$ cat config.mk
export PLATFORM = ihp-sg13g2
export DESIGN_NAME = memorio_bridge
export DESIGN_NICKNAME = d
export VERILOG_FILES = /design/src/rtl/memorio_bridge.sv
export SDC_FILE = /design/constraint.sdc
export NUM_CORES = 1
export LEC_CHECK = 0
export BUFFER_PORTS_ARGS = -buffer_cell sg13g2_buf_2
export CAP_MARGIN = 20
export CORE_MARGIN = 22
export CORE_UTILIZATION = 37
export CTS_CLUSTER_SIZE = 8
export DETAILED_ROUTE_END_ITERATION = 10
export PLACE_DENSITY = 0.79
export SYNTH_ARGS = -nofsm -noshare
export SYNTH_HDL_FRONTEND = slang
export SYNTH_SLANG_ARGS = --single-unit
$ cat constraint.sdc
create_clock -name clock -period 1.3 [get_ports clock]
set_input_delay 0.065 -clock clock [delete_from_list [all_inputs] [get_ports clock]]
set_output_delay 0.065 -clock clock [all_outputs]
set_load 0.05 [all_outputs]
$ cat src/rtl/memorio_bridge.sv
`default_nettype none
// ---------------------------------------------------------------------------
// memorio_bridge : routes CPU loads/stores to data memory or memory-mapped I/O
// channels; macro MEMORIO_BYTE_LANE_EN enables sized byte lanes.   Rev 1.0
// ---------------------------------------------------------------------------
module memorio_bridge #(
  parameter int          NUM_IO      = 4,
  parameter logic [31:0] IO_BASE     = 32'hFFFFFC60,
  parameter int          IO_W        = 16,
  parameter int          WAIT_CYCLES = 1,
  parameter int          TIMEOUT     = 64
) (
  input  logic                     clock,
  input  logic                     reset,
  input  logic [31:0]              caddress,
  input  logic                     memread,
  input  logic                     memwrite,
  input  logic                     ioread,
  input  logic                     iowrite,
  input  logic [31:0]              wdata,
  input  logic [31:0]              mread_data,
  input  logic [NUM_IO*IO_W-1:0]   ioread_data,
  input  logic                     io_ready,
  input  logic [1:0]               size,
  output logic [31:0]              address,
  output logic [31:0]              write_data,
  output logic [31:0]              rdata,
  output logic [NUM_IO-1:0]        io_cs,
  output logic                     io_rd,
  output logic                     io_wr,
  output logic                     stall,
  output logic                     bus_err,
  output logic [3:0]               byte_en
);

  localparam logic [1:0] c_IDLE    = 2'd0;
  localparam logic [1:0] c_IO_WAIT = 2'd1;
  localparam logic [1:0] c_DONE    = 2'd2;

  localparam logic [7:0] c_WAIT     = 8'(WAIT_CYCLES);
  // Abort on the edge where the counter would reach TIMEOUT.
  localparam logic [8:0] c_TMO_LAST = 9'(TIMEOUT - 1);

  logic [1:0]        r_state;
  logic [NUM_IO-1:0] r_cs;
  logic              r_rd;
  logic              r_wr;
  logic              r_err;
  logic [7:0]        r_cnt;
  logic [31:0]       r_data;

  logic              w_io_req;
  logic              w_mem_req;
  logic              w_conflict;
  logic              w_hit;
  logic              w_wr;
  logic              w_done_ok;
  logic              w_timeout;
  logic [31:0]       w_off;
  logic [31:0]       w_ch_data;
  logic [NUM_IO-1:0] w_sel;

  assign w_io_req   = ioread | iowrite;
  assign w_mem_req  = memread | memwrite;
  assign w_conflict = w_io_req & w_mem_req;
  assign w_wr       = memwrite | iowrite;
  assign w_off      = caddress - IO_BASE;

  always_comb begin
    w_sel = '0;
    for (int k = 0; k < NUM_IO; k++) begin
      w_sel[k] = (w_off[31:4] == 28'(k));
    end
  end

  assign w_hit = (caddress >= IO_BASE) && (|w_sel);

  always_comb begin
    w_ch_data = '0;
    for (int k = 0; k < NUM_IO; k++) begin
      if (r_cs[k]) begin
        w_ch_data[IO_W-1:0] = ioread_data[k*IO_W +: IO_W];
      end
    end
  end

  assign w_done_ok = (r_cnt >= c_WAIT) && io_ready;
  assign w_timeout = ({1'b0, r_cnt} >= c_TMO_LAST);

  always_ff @(posedge clock or negedge reset) begin
    if (!reset) begin
      r_state <= c_IDLE;
      r_cs    <= '0;
      r_rd    <= 1'b0;
      r_wr    <= 1'b0;
      r_err   <= 1'b0;
      r_cnt   <= 8'd0;
      r_data  <= 32'd0;
    end else begin
      case (r_state)
        c_IDLE: begin
          if (w_conflict) begin
            r_err <= 1'b1;
          end else if (w_io_req) begin
            if (w_hit) begin
              r_cs    <= w_sel;
              r_rd    <= ioread;
              r_wr    <= iowrite;
              r_cnt   <= 8'd0;
              r_state <= c_IO_WAIT;
            end else begin
              r_err <= 1'b1;
            end
          end
        end
        c_IO_WAIT: begin
          if (r_cnt != 8'hFF) begin
            r_cnt <= r_cnt + 8'd1;
          end
          // A completion in the same cycle as the timeout still wins.
          if (w_done_ok || w_timeout) begin
            r_data  <= (w_done_ok && !r_wr) ? w_ch_data : 32'd0;
            r_cs    <= '0;
            r_rd    <= 1'b0;
            r_wr    <= 1'b0;
            r_state <= c_DONE;
            if (!w_done_ok) begin
              r_err <= 1'b1;
            end
          end
        end
        c_DONE:  r_state <= c_IDLE;
        default: r_state <= c_IDLE;
      endcase
    end
  end

  assign address = caddress;
  assign io_cs   = r_cs;
  assign io_rd   = r_rd;
  assign io_wr   = r_wr;
  assign bus_err = r_err;
  assign stall   = (r_state == c_IO_WAIT) ||
                   ((r_state == c_IDLE) && w_io_req && !w_mem_req && w_hit);

  always_comb begin
    rdata = 32'd0;
    if (r_state == c_DONE) begin
      rdata = r_data;
    end else if ((r_state == c_IDLE) && w_mem_req && !w_io_req) begin
      rdata = mread_data;
    end
  end

`ifdef MEMORIO_BYTE_LANE_EN
  logic [3:0] w_unused_bits;
  assign w_unused_bits = w_off[3:0];

  always_comb begin
    byte_en    = 4'h0;
    write_data = 32'd0;
    if (w_wr) begin
      case (size)
        2'd0: begin
          byte_en    = 4'b0001 << caddress[1:0];
          write_data = {4{wdata[7:0]}};
        end
        2'd1: begin
          byte_en    = 4'b0011 << {caddress[1], 1'b0};
          write_data = {2{wdata[15:0]}};
        end
        default: begin
          byte_en    = 4'hF;
          write_data = wdata;
        end
      endcase
    end
  end
`else
  logic [5:0] w_unused_bits;
  assign w_unused_bits = {w_off[3:0], size};

  assign byte_en    = w_wr ? 4'hF : 4'h0;
  assign write_data = w_wr ? wdata : 32'd0;
`endif

endmodule
`default_nettype wire
==> results.sh, run 1 <==
export IMPL_synth_warnings=1
export IMPL_fillers=761
export IMPL_mostFrequentLayoutCells="272 x buf_2, 52 x a22oi_1, 51 x inv_1, 47 x buf_1, 34 x nor2b_1"
export IMPL_yosys_area_top_type="dfrbpq_1"
export IMPL_synth_area_leaders="dfrbpq_1 33%, a22oi_1 11%, mux2_1 8.1%"
export IMPL_antenna_cells=0
export IMPL_critPathMaxStageDelay_ns=0.20
export IMPL_relSlewSlack_pct=88.7
export IMPL_grt_overflow=0
export IMPL_grt_busiest_layer="Metal2"
export IMPL_grt_use_metal2_pct=23.1
export IMPL_grt_pass1_wl_um=26900
export IMPL_slew_viol_final=0
export IMPL_critPathArrivalTime_ns=1.35
export IMPL_crit_required_ns=1.40
export IMPL_drtPass1Iterations=4
export IMPL_grt_usage_pct=9.52
export IMPL_grtUsagemetal4_pct=0
export IMPL_initial_core_util_pct=37.8
export IMPL_port_buffers=266
export IMPL_synth_avg_cell_area_um2=12.6
export IMPL_die_h_um=160
export IMPL_hold_viol=0
export IMPL_path_clk_slew_ns=0.04
export IMPL_synthDominantCellAreaShare_pct=32.6
export IMPL_clk_latency_ns=0.22
export IMPL_dieArea_mm2=0.0255
export IMPL_p_leak_nw=388
export IMPL_slowest_stage="or4_1"
export IMPL_drive_above_1_share_pct=44.3
export IMPL_grt_start_max_net_pins=9
export IMPL_worstMarginPinSlew_ns=0.283
export IMPL_critical_path_cell_chain="or4_1, o21ai_1, nor2b_2, nand2b_2, o21ai_1, buf_2, mux2_1"
export IMPL_synth_xor_area_share_pct=0.293
export IMPL_cts_root_buf="buf_4"
export IMPL_syn2layout_area_growth_pct=55.0
export IMPL_crit_type="flip-flop to flip-flop"
export IMPL_whs_ns=0.0787
export IMPL_grt_use_metal3_pct=15.8
export IMPL_fmax_mhz=798
export IMPL_vias=3667
export IMPL_syn_area_mm2=0.00496
export IMPL_htree_levels=3
export IMPL_drc_errors=0
export IMPL_peakVddDrop_uv=9690
export IMPL_muxShareOfSynthArea_pct=8.05
export IMPL_skew_ns=0.00563
export IMPL_synth_compound_area_share_pct=20.3
export IMPL_r2r_end="io_cs[1]$_DFFE_PN0P_"
export IMPL_period_needed_ns=1.25
export IMPL_routedWlPerCell_um=28.0
export IMPL_ff2ff_path_depth=7
export IMPL_cts_sinks=33
export IMPL_seq_area_frac_synth_pct=32.6
export IMPL_synth_seq_cells=33
export IMPL_via_per_inst=5.42
export IMPL_start_kind="flip-flop"
export IMPL_p_per_area_mw_per_mm2=328
export IMPL_globalplace_congestion=0.645
export IMPL_hpwlAfterDp_um=16600
export IMPL_die_w_um=160
export IMPL_critPathMaxFanout=4
export IMPL_cts_tree="built"
export IMPL_numCtsBuffers=9
export IMPL_synth_simple_area_share_pct=24.5
export IMPL_grt_pass1_vias=3624
export IMPL_r2r_start="r_cnt[4]$_DFFE_PN0P_"
export IMPL_wl_um=19000
export IMPL_path_delay_family="simple AND/OR/NAND/NOR gates"
export IMPL_nets=841
export IMPL_dp_slack_ns=-0.00176
export IMPL_antenna_found_initial=0
export IMPL_ant_nets=0
export IMPL_finalSetupViolCount=0
export IMPL_synth_comb_area_leader="simple AND/OR/NAND/NOR gates"
export IMPL_synth_cells=393
export IMPL_coreArea_mm2=0.0131
export IMPL_syn_num_nets=562
export IMPL_drv_fanout=0
export IMPL_path_buf_inv=1
export IMPL_holdCritPathClass="primary input to async pin"
export IMPL_rsz0062_at_grt="yes"
export IMPL_outcome="finished clean"
export IMPL_r2r_slack_ns=0.05
export IMPL_end_kind="flip-flop"
export IMPL_total_power_w=0.00252
export IMPL_rows=30
export IMPL_ys_flop_type="dfrbpq_1"
export IMPL_io_pins=277
export IMPL_nWellTaps=0
export IMPL_cpMostUsedCell="o21ai_1"
export IMPL_fin_ws_ns=0.0462
export IMPL_clk_path_buf_depth=2
export IMPL_drt_iter0_markers=137
export IMPL_fin_crit_sh_pct=96.4
export IMPL_final_common_cell="buf_2"
export IMPL_cap_violations=0
export IMPL_postCtsHoldBufs=0
export IMPL_yosysUniqueCellTypes=26
cell families (layout without fill, tap and decap cells):
group	Yosys count	count (layout)
muxes	22	22
AOI/OAI and AO/OA	99	99
and+or+nand+nor	134	134
DFF	33	33
buffers and inverters	104	388
xor gates and xnor gates	1	1
power breakdown:
part            switching [W]  internal, W
Clock                0.000247     0.000269
Combinational        0.000410     0.000261
Sequential     0.000000000481      0.00133
worst max path at each step:
stage,from,endpoint,cells past startpoint
final,r_cnt[4]$_DFFE_PN0P_,io_cs[1]$_DFFE_PN0P_,7
after global routing,r_state[1]$_DFFE_PN0P_,stall,6
after CTS,r_cnt[6]$_DFFE_PN0P_,r_data[3]$_DFFE_PN0P_,6
after detailed placement,r_cnt[2]$_DFFE_PN0P_,r_data[3]$_DFFE_PN0P_,6
after global placement,r_cnt[2]$_DFFE_PN0P_,io_cs[3]$_DFFE_PN0P_,7
after floorplan,io_cs[1]$_DFFE_PN0P_,r_data[0]$_DFFE_PN0P_,8
cell usage after synthesis, types with 4 or more instances:
cell type / count
buf_1: 54
a22oi_1: 52
inv_1: 44
nor2b_1: 36
dfrbpq_1: 33
nand2_1: 28
o21ai_1: 28
mux2_1: 22
and2_1: 20
a21oi_1: 14
or2_1: 9
nand3_1: 7
nor4_1: 7
nand2b_1: 6
a21o_1: 5
nand4_1: 5
nor2_1: 5
buf_2: 4
nor3_1: 4
flip-flops by register name, summed over array words and instances (netlist names):
signal and cells:
r_data 16, r_cnt 8, io_cs 4, r_state 2, bus_err 1, io_rd 1, io_wr 1
through the flow:
stage / instance area (um^2) / TNS (ns) / std cells / util (%)
after floorplan: 4960 / 0 / 393 / -
after global placement: 7340 / 0 / 651 / 55.9
after detailed placement: 7340 / -0.00176 / 651 / 55.9
after CTS: 7580 / -0.0314 / 670 / 57.8
after global routing: 7680 / -0.0440 / 677 / 58.6
final: 7680 / 0 / 677 / 58.6
timing repair:
action / CTS / global route
setup buffers: 3 / 7
endpoints found under the setup margin: 18 / 53
endpoints found under the hold margin: 0 / 0
pin swaps: 2 / 6
resized for setup: 9 / 16
cell type report:
class	instances	area, um^2	area share [%]
timing repair buffer	328	2980	38.7
multi-input combinational	256	2680	34.9
sequential	33	1620	21.1
inverter	44	240	3.12
clock buffer	9	131	1.70
clock inverter	7	38.1	0.496
per-layer routing:
metal | part of all wire [%] | wire length, um
Metal3 | 47 | 8860
Metal2 | 51 | 9710
Metal4 | 2.1 | 394
Metal5 | 0 | 0
Note: power is estimated with default switching activity, not from simulation.
==> inputs of run 2 (changes only) <==
--- a/config.mk
+++ b/config.mk
@@ -11,7 +11,7 @@
 export CORE_UTILIZATION = 37
 export CTS_CLUSTER_SIZE = 8
 export DETAILED_ROUTE_END_ITERATION = 10
-export PLACE_DENSITY = 0.79
+export PLACE_DENSITY = 0.81
 export SYNTH_ARGS = -nofsm -noshare
 export SYNTH_HDL_FRONTEND = slang
 export SYNTH_SLANG_ARGS = --single-unit
==> run 2 against run 1 <==
Compared with the run above: sequential power barely moved; register-to-register slack got worse by 0.03 ns; global-route usage rose by 0.15 points; power rose by 1.2%; fmax fell by 2.3%; critical path type is now flip-flop to output pin.
==> results.sh, run 2 (synthesis gave the netlist of run 1 again) <==
export IMPL_hold_viol=0
export IMPL_critPathMaxStageDelay_ns=0.20
export IMPL_fmax_mhz=779
export IMPL_drv_fanout=0
export IMPL_grt_start_max_net_pins=9
export IMPL_skew_ns=0.00419
export IMPL_hpwlAfterDp_um=16800
export IMPL_path_buf_inv=1
export IMPL_relSlewSlack_pct=89.8
export IMPL_ff_latch_area_mm2=0.00163
export IMPL_critPathMaxFanout=3
export IMPL_end_kind="output pin"
export IMPL_grt_pass1_wl_um=27500
export IMPL_crit_required_ns=1.24
export IMPL_p_per_area_mw_per_mm2=328
export IMPL_initial_core_util_pct=37.8
export IMPL_nWellTaps=0
export IMPL_ff2ff_path_depth=7
export IMPL_via_per_inst=5.45
export IMPL_drive_above_1_share_pct=44.7
export IMPL_die_h_um=160
export IMPL_r2r_end="io_rd$_DFFE_PN0P_"
export IMPL_ant_nets=0
export IMPL_setup_tns_ns=0
export IMPL_peakVddDrop_uv=9310
export IMPL_p_leak_nw=388
export IMPL_cp_startpoint="r_state[0]$_DFFE_PN0P_"
export IMPL_r2r_start="r_state[0]$_DFFE_PN0P_"
export IMPL_drt_iter0_markers=216
export IMPL_slew_viol_final=0
export IMPL_period_needed_ns=1.28
export IMPL_critPathArrivalTime_ns=1.22
export IMPL_port_buffers=266
export IMPL_coreArea_mm2=0.0131
export IMPL_wl_um=19300
export IMPL_path_delay_family="simple AND/OR/NAND/NOR gates"
export IMPL_multi_input_area_mm2=0.00268
export IMPL_cts_tree="built"
export IMPL_cp_endpoint="stall"
export IMPL_finalSetupViolCount=0
export IMPL_grt_overflow=0
export IMPL_antenna_cells=0
export IMPL_total_power_w=0.00255
export IMPL_cpMostUsedCell="or2_1"
export IMPL_grt_usage_pct=9.68
export IMPL_fillers=755
export IMPL_grt_pass1_vias=3678
export IMPL_die_w_um=160
export IMPL_worstMarginPinSlew_ns=0.255
export IMPL_fin_crit_sh_pct=98.7
export IMPL_globalplace_congestion=0.671
export IMPL_antenna_found_initial=0
export IMPL_drtPass1Iterations=4
export IMPL_holdCritPathClass="primary input to async pin"
export IMPL_clk_path_buf_depth=2
export IMPL_cap_violations=0
export IMPL_syn2layout_area_growth_pct=57.1
export IMPL_nets=844
export IMPL_largest_reg_flops=16
export IMPL_rows=30
export IMPL_path_clk_slew_ns=0.04
export IMPL_path_depth=6
export IMPL_final_common_cell="buf_2"
export IMPL_slowest_stage="dfrbpq_2"
export IMPL_cts_root_buf="buf_4"
export IMPL_postCtsHoldBufs=0
export IMPL_outcome="finished clean"
export IMPL_dieArea_mm2=0.0255
export IMPL_start_kind="flip-flop"
export IMPL_r2r_slack_ns=0.02
export IMPL_routedWlPerCell_um=28.4
export IMPL_clk_latency_ns=0.22
export IMPL_utilization_pct=59.4
export IMPL_vias=3704
export IMPL_critical_path_cell_chain="nor4_2, nand4_1, or2_1, or2_1, nand2_2, buf_8"
export IMPL_crit_type="flip-flop to output pin"
export IMPL_io_pins=277
export IMPL_drc_errors=0
export IMPL_mostFrequentLayoutCells="268 x buf_2, 52 x a22oi_1, 51 x inv_1, 48 x buf_1, 34 x nor2b_1"
export IMPL_whs_ns=0.0502
export IMPL_cts_sinks=33
export IMPL_numCtsBuffers=9
export IMPL_rsz0062_at_grt="yes"
export IMPL_htree_levels=3
export IMPL_largest_register="r_data"
[run 2: changes by cell type in the layout (fill, tap and decap cells not counted)]
cell      before  now
buf_8          4    9
buf_2        272  268
dfrbpq_1      30   28
dfrbpq_2       3    5
buf_1         47   48
buf_4         14   15
[run 2: layout make-up]
cell class              count  share of cell area, %
inverters                  44                   3.07
flip-flops and latches     33                   20.9
clock buffers               9                   1.68
repair buffers            331                   39.5
multi-input cells         256                   34.4
clock inverters             7                  0.489
[run 2: per-stage QoR]
stage | setup WS (ns) | instance area [um^2] | instances
after floorplan | 0.0435 | 4960 | 393
after global placement | 0.0159 | 7330 | 649
after detailed placement | -0.0481 | 7330 | 649
after CTS | -0.0215 | 7590 | 672
after global routing | -0.0548 | 7790 | 680
final | 0.0168 | 7790 | 680
[run 2: worst min path at each step]
stage	startpoint	end	slack, ns
2_1_floorplan	reset	bus_err$_DFFE_PN0P_	0.16
3_3_place_gp	caddress[2]	address[2]	0.13
3_5_place_dp	caddress[2]	address[2]	0.13
4_1_cts	reset	r_cnt[2]$_DFFE_PN0P_	0.04
5_1_grt	reset	r_cnt[2]$_DFFE_PN0P_	0.04
6_report	reset	r_cnt[2]$_DFFE_PN0P_	0.05
[run 2: timing repair]
item	in CTS	in global routing
gates resized for setup	10	25
hold endpoints to repair	0	0
pin swaps	3	6
cloned	0	0
endpoints found under the setup margin	45	50
setup buffers	7	8
[run 2: routing by layer]
metal / GRT usage [%] / vias up / routed length, um
Metal4: 0 / 0 / 507
Metal5: 0 / - / 0
Metal3: 15.1 / 102 / 8390
Metal1: - / 1909 / -
Metal2: 24.8 / 1693 / 10400
[run 2: where the power goes]
part | switching (W) | internal, W
Clock | 0.000271 | 0.000270
Combinational | 0.000413 | 0.000266
Sequential | 0.000000000416 | 0.00133
==> inputs of run 3 (changes only) <==
--- a/config.mk
+++ b/config.mk
@@ -8,10 +8,10 @@
 export BUFFER_PORTS_ARGS = -buffer_cell sg13g2_buf_2
 export CAP_MARGIN = 20
 export CORE_MARGIN = 22
-export CORE_UTILIZATION = 37
+export CORE_UTILIZATION = 41
 export CTS_CLUSTER_SIZE = 8
 export DETAILED_ROUTE_END_ITERATION = 10
-export PLACE_DENSITY = 0.81
+export PLACE_DENSITY = 0.85
 export SYNTH_ARGS = -nofsm -noshare
 export SYNTH_HDL_FRONTEND = slang
 export SYNTH_SLANG_ARGS = --single-unit
==> constraint.sdc (replaced) <==
create_clock -name clock -period 1.4 [get_ports clock]
set_input_delay 0.07 -clock clock [delete_from_list [all_inputs] [get_ports clock]]
set_output_delay 0.07 -clock clock [all_outputs]
set_load 0.05 [all_outputs]
==> run 3 against run 2 <==
Compared with the run above: sequential power down 7%; cell area down 4.3%; via count down 2.7%; non-clock buffer count down 20; power down 8.6%; worst setup slack better by 0.064 ns; combinational power down 9.7%; largest cell class unchanged; sequential share of layout area up 0.81 points; utilization up 5.0 points.
==> results.sh, run 3 (synthesis gave the netlist of run 1 again) <==
export IMPL_outcome="finished clean"
export IMPL_cts_tree="built"
export IMPL_grt_pass1_vias=3543
export IMPL_crit_required_ns=1.50
export IMPL_cts_sinks=33
export IMPL_peakVddDrop_uv=5360
export IMPL_rsz0062_at_grt="no"
export IMPL_setup_tns_ns=0
export IMPL_hold_viol=0
export IMPL_p_seq_share_pct=53.1
export IMPL_grt_usage_pct=10.2
export IMPL_holdCritPathClass="primary input to async pin"
export IMPL_multi_input_area_mm2=0.00266
export IMPL_final_common_cell="buf_2"
export IMPL_clk_path_buf_depth=2
export IMPL_coreArea_mm2=0.0116
export IMPL_clk_latency_ns=0.22
export IMPL_ff2ff_path_depth=8
export IMPL_initial_core_util_pct=42.8
export IMPL_dpl_instance_area_mm2=0.00722
export IMPL_dp_slack_ns=0.0345
export IMPL_drive_above_1_share_pct=43.6
export IMPL_start_kind="flip-flop"
export IMPL_p_sw_w=0.000609
export IMPL_p_leak_nw=303
export IMPL_fillers=644
export IMPL_mostFrequentLayoutCells="272 x buf_2, 52 x a22oi_1, 51 x inv_1, 36 x buf_1, 34 x nor2b_1"
export IMPL_largest_reg_flops=16
export IMPL_syn2layout_area_growth_pct=50.4
export IMPL_grt_start_max_net_pins=9
export IMPL_critical_path_cell_chain="or4_1, o21ai_1, nor2b_2, nand2b_1, buf_4, buf_4, a22oi_1, inv_1"
export IMPL_path_clk_slew_ns=0.04
export IMPL_finalSetupViolCount=0
export IMPL_total_power_w=0.00233
export IMPL_r2r_slack_ns=0.08
export IMPL_drtPass1Iterations=4
export IMPL_drt_iter0_markers=196
export IMPL_slew_viol_final=0
export IMPL_cts_root_buf="buf_4"
export IMPL_cap_violations=0
export IMPL_numCtsBuffers=9
export IMPL_worstMarginPinSlew_ns=0.238
export IMPL_die_w_um=154
export IMPL_p_clk_share_pct=20.6
export IMPL_vias=3605
export IMPL_relSlewSlack_pct=90.5
export IMPL_critPathMaxFanout=7
export IMPL_cpMostUsedCell="buf_4"
export IMPL_critPathMaxStageDelay_ns=0.21
export IMPL_io_pins=277
export IMPL_routedWlPerCell_um=28.3
export IMPL_p_per_area_mw_per_mm2=313
export IMPL_path_delay_family="simple AND/OR/NAND/NOR gates"
export IMPL_r2r_end="r_data[8]$_DFFE_PN0P_"
export IMPL_p_comb_share_pct=26.3
export IMPL_wl_um=18700
export IMPL_grt_pass1_wl_um=26600
export IMPL_r2r_start="r_cnt[4]$_DFFE_PN0P_"
export IMPL_slowest_stage="dfrbpq_1"
export IMPL_fin_ws_ns=0.0807
export IMPL_dieArea_mm2=0.0237
export IMPL_crit_type="flip-flop to flip-flop"
export IMPL_drv_fanout=0
export IMPL_antenna_cells=0
export IMPL_ant_nets=0
export IMPL_port_buffers=266
export IMPL_path_buf_inv=3
export IMPL_nWellTaps=0
export IMPL_period_needed_ns=1.32
export IMPL_ff_latch_area_mm2=0.00162
export IMPL_via_per_inst=5.46
export IMPL_die_h_um=154
export IMPL_end_kind="flip-flop"
export IMPL_nets=824
export IMPL_rows=28
export IMPL_antenna_found_initial=0
export IMPL_critPathArrivalTime_ns=1.42
export IMPL_grt_overflow=0
export IMPL_intPower_w=0.00172
export IMPL_globalplace_congestion=0.659
export IMPL_hpwlAfterDp_um=16500
export IMPL_drc_errors=0
export IMPL_finish_instance_area_mm2=0.00746
export IMPL_skew_ns=0.00389
export IMPL_fin_crit_sh_pct=94.2
export IMPL_largest_register="r_data"
export IMPL_htree_levels=3
export IMPL_switching_share_pct=26.1
export IMPL_fmax_mhz=758
[run 3: cell count changes in the layout (fill, tap and decap cells not counted), moves of 3 or more]
cell and change:
buf_1 -12, buf_2 +4, buf_4 -3, buf_8 -9, dfrbpq_1 +5, dfrbpq_2 -5
[run 3: cell type report]
type	instances	share of cell area (%)
clock buffer	9	1.75
clock inverter	7	0.511
inverter	44	3.21
multi-input combinational	256	35.7
sequential	33	21.7
timing repair buffer	311	37.2
[run 3: stage by stage]
step	utilization, %	cells	hold WS [ns]
floorplan	-	393	0.167
global placement	62.4	641	0.141
detailed placement	62.4	641	0.141
CTS	63.8	657	0.0760
global route	64.4	660	0.0739
finish	64.4	660	0.0880
[run 3: metal layers]
layer | vias to the layer above | global-route usage (%) | wire length (um)
Metal5 | - | 0 | 9
Metal1 | 1860 | - | -
Metal4 | 2 | 0.525 | 736
Metal2 | 1630 | 24.5 | 9340
Metal3 | 113 | 16.7 | 8620
[run 3: how the worst max path moves through the flow]
stage                                      start               endpoint  slack (ns)  cells after the start
after floorplan             io_cs[1]$_DFFE_PN0P_  r_data[0]$_DFFE_PN0P_        0.14                      8
after global placement              caddress[12]   r_cnt[1]$_DFFE_PN0P_         0.1                      9
after detailed placement    r_cnt[4]$_DFFE_PN0P_   io_cs[0]$_DFFE_PN0P_        0.03                      7
after CTS                   r_cnt[4]$_DFFE_PN0P_  r_data[8]$_DFFE_PN0P_        0.01                      8
after global routing      r_state[1]$_DFFE_PN0P_                  stall      0.0003                      6
final                       r_cnt[4]$_DFFE_PN0P_  r_data[8]$_DFFE_PN0P_        0.08                      8
[run 3: what timing repair did]
action | CTS | global route
setup buffers | 0 | 3
hold buffers | 0 | 0
setup endpoints to repair | 0 | 46
gates resized for setup | 0 | 11
[run 3: power groups by stage]
stage	combinational, W	sequential, W	clock, W
after global placement	0.000598	0.00125	0
after global routing	0.000644	0.00124	0.000531
after detailed placement	0.000609	0.00125	0
final	0.000614	0.00124	0.000481
after floorplan	0.000339	0.00125	0
after CTS	0.000610	0.00124	0.000494
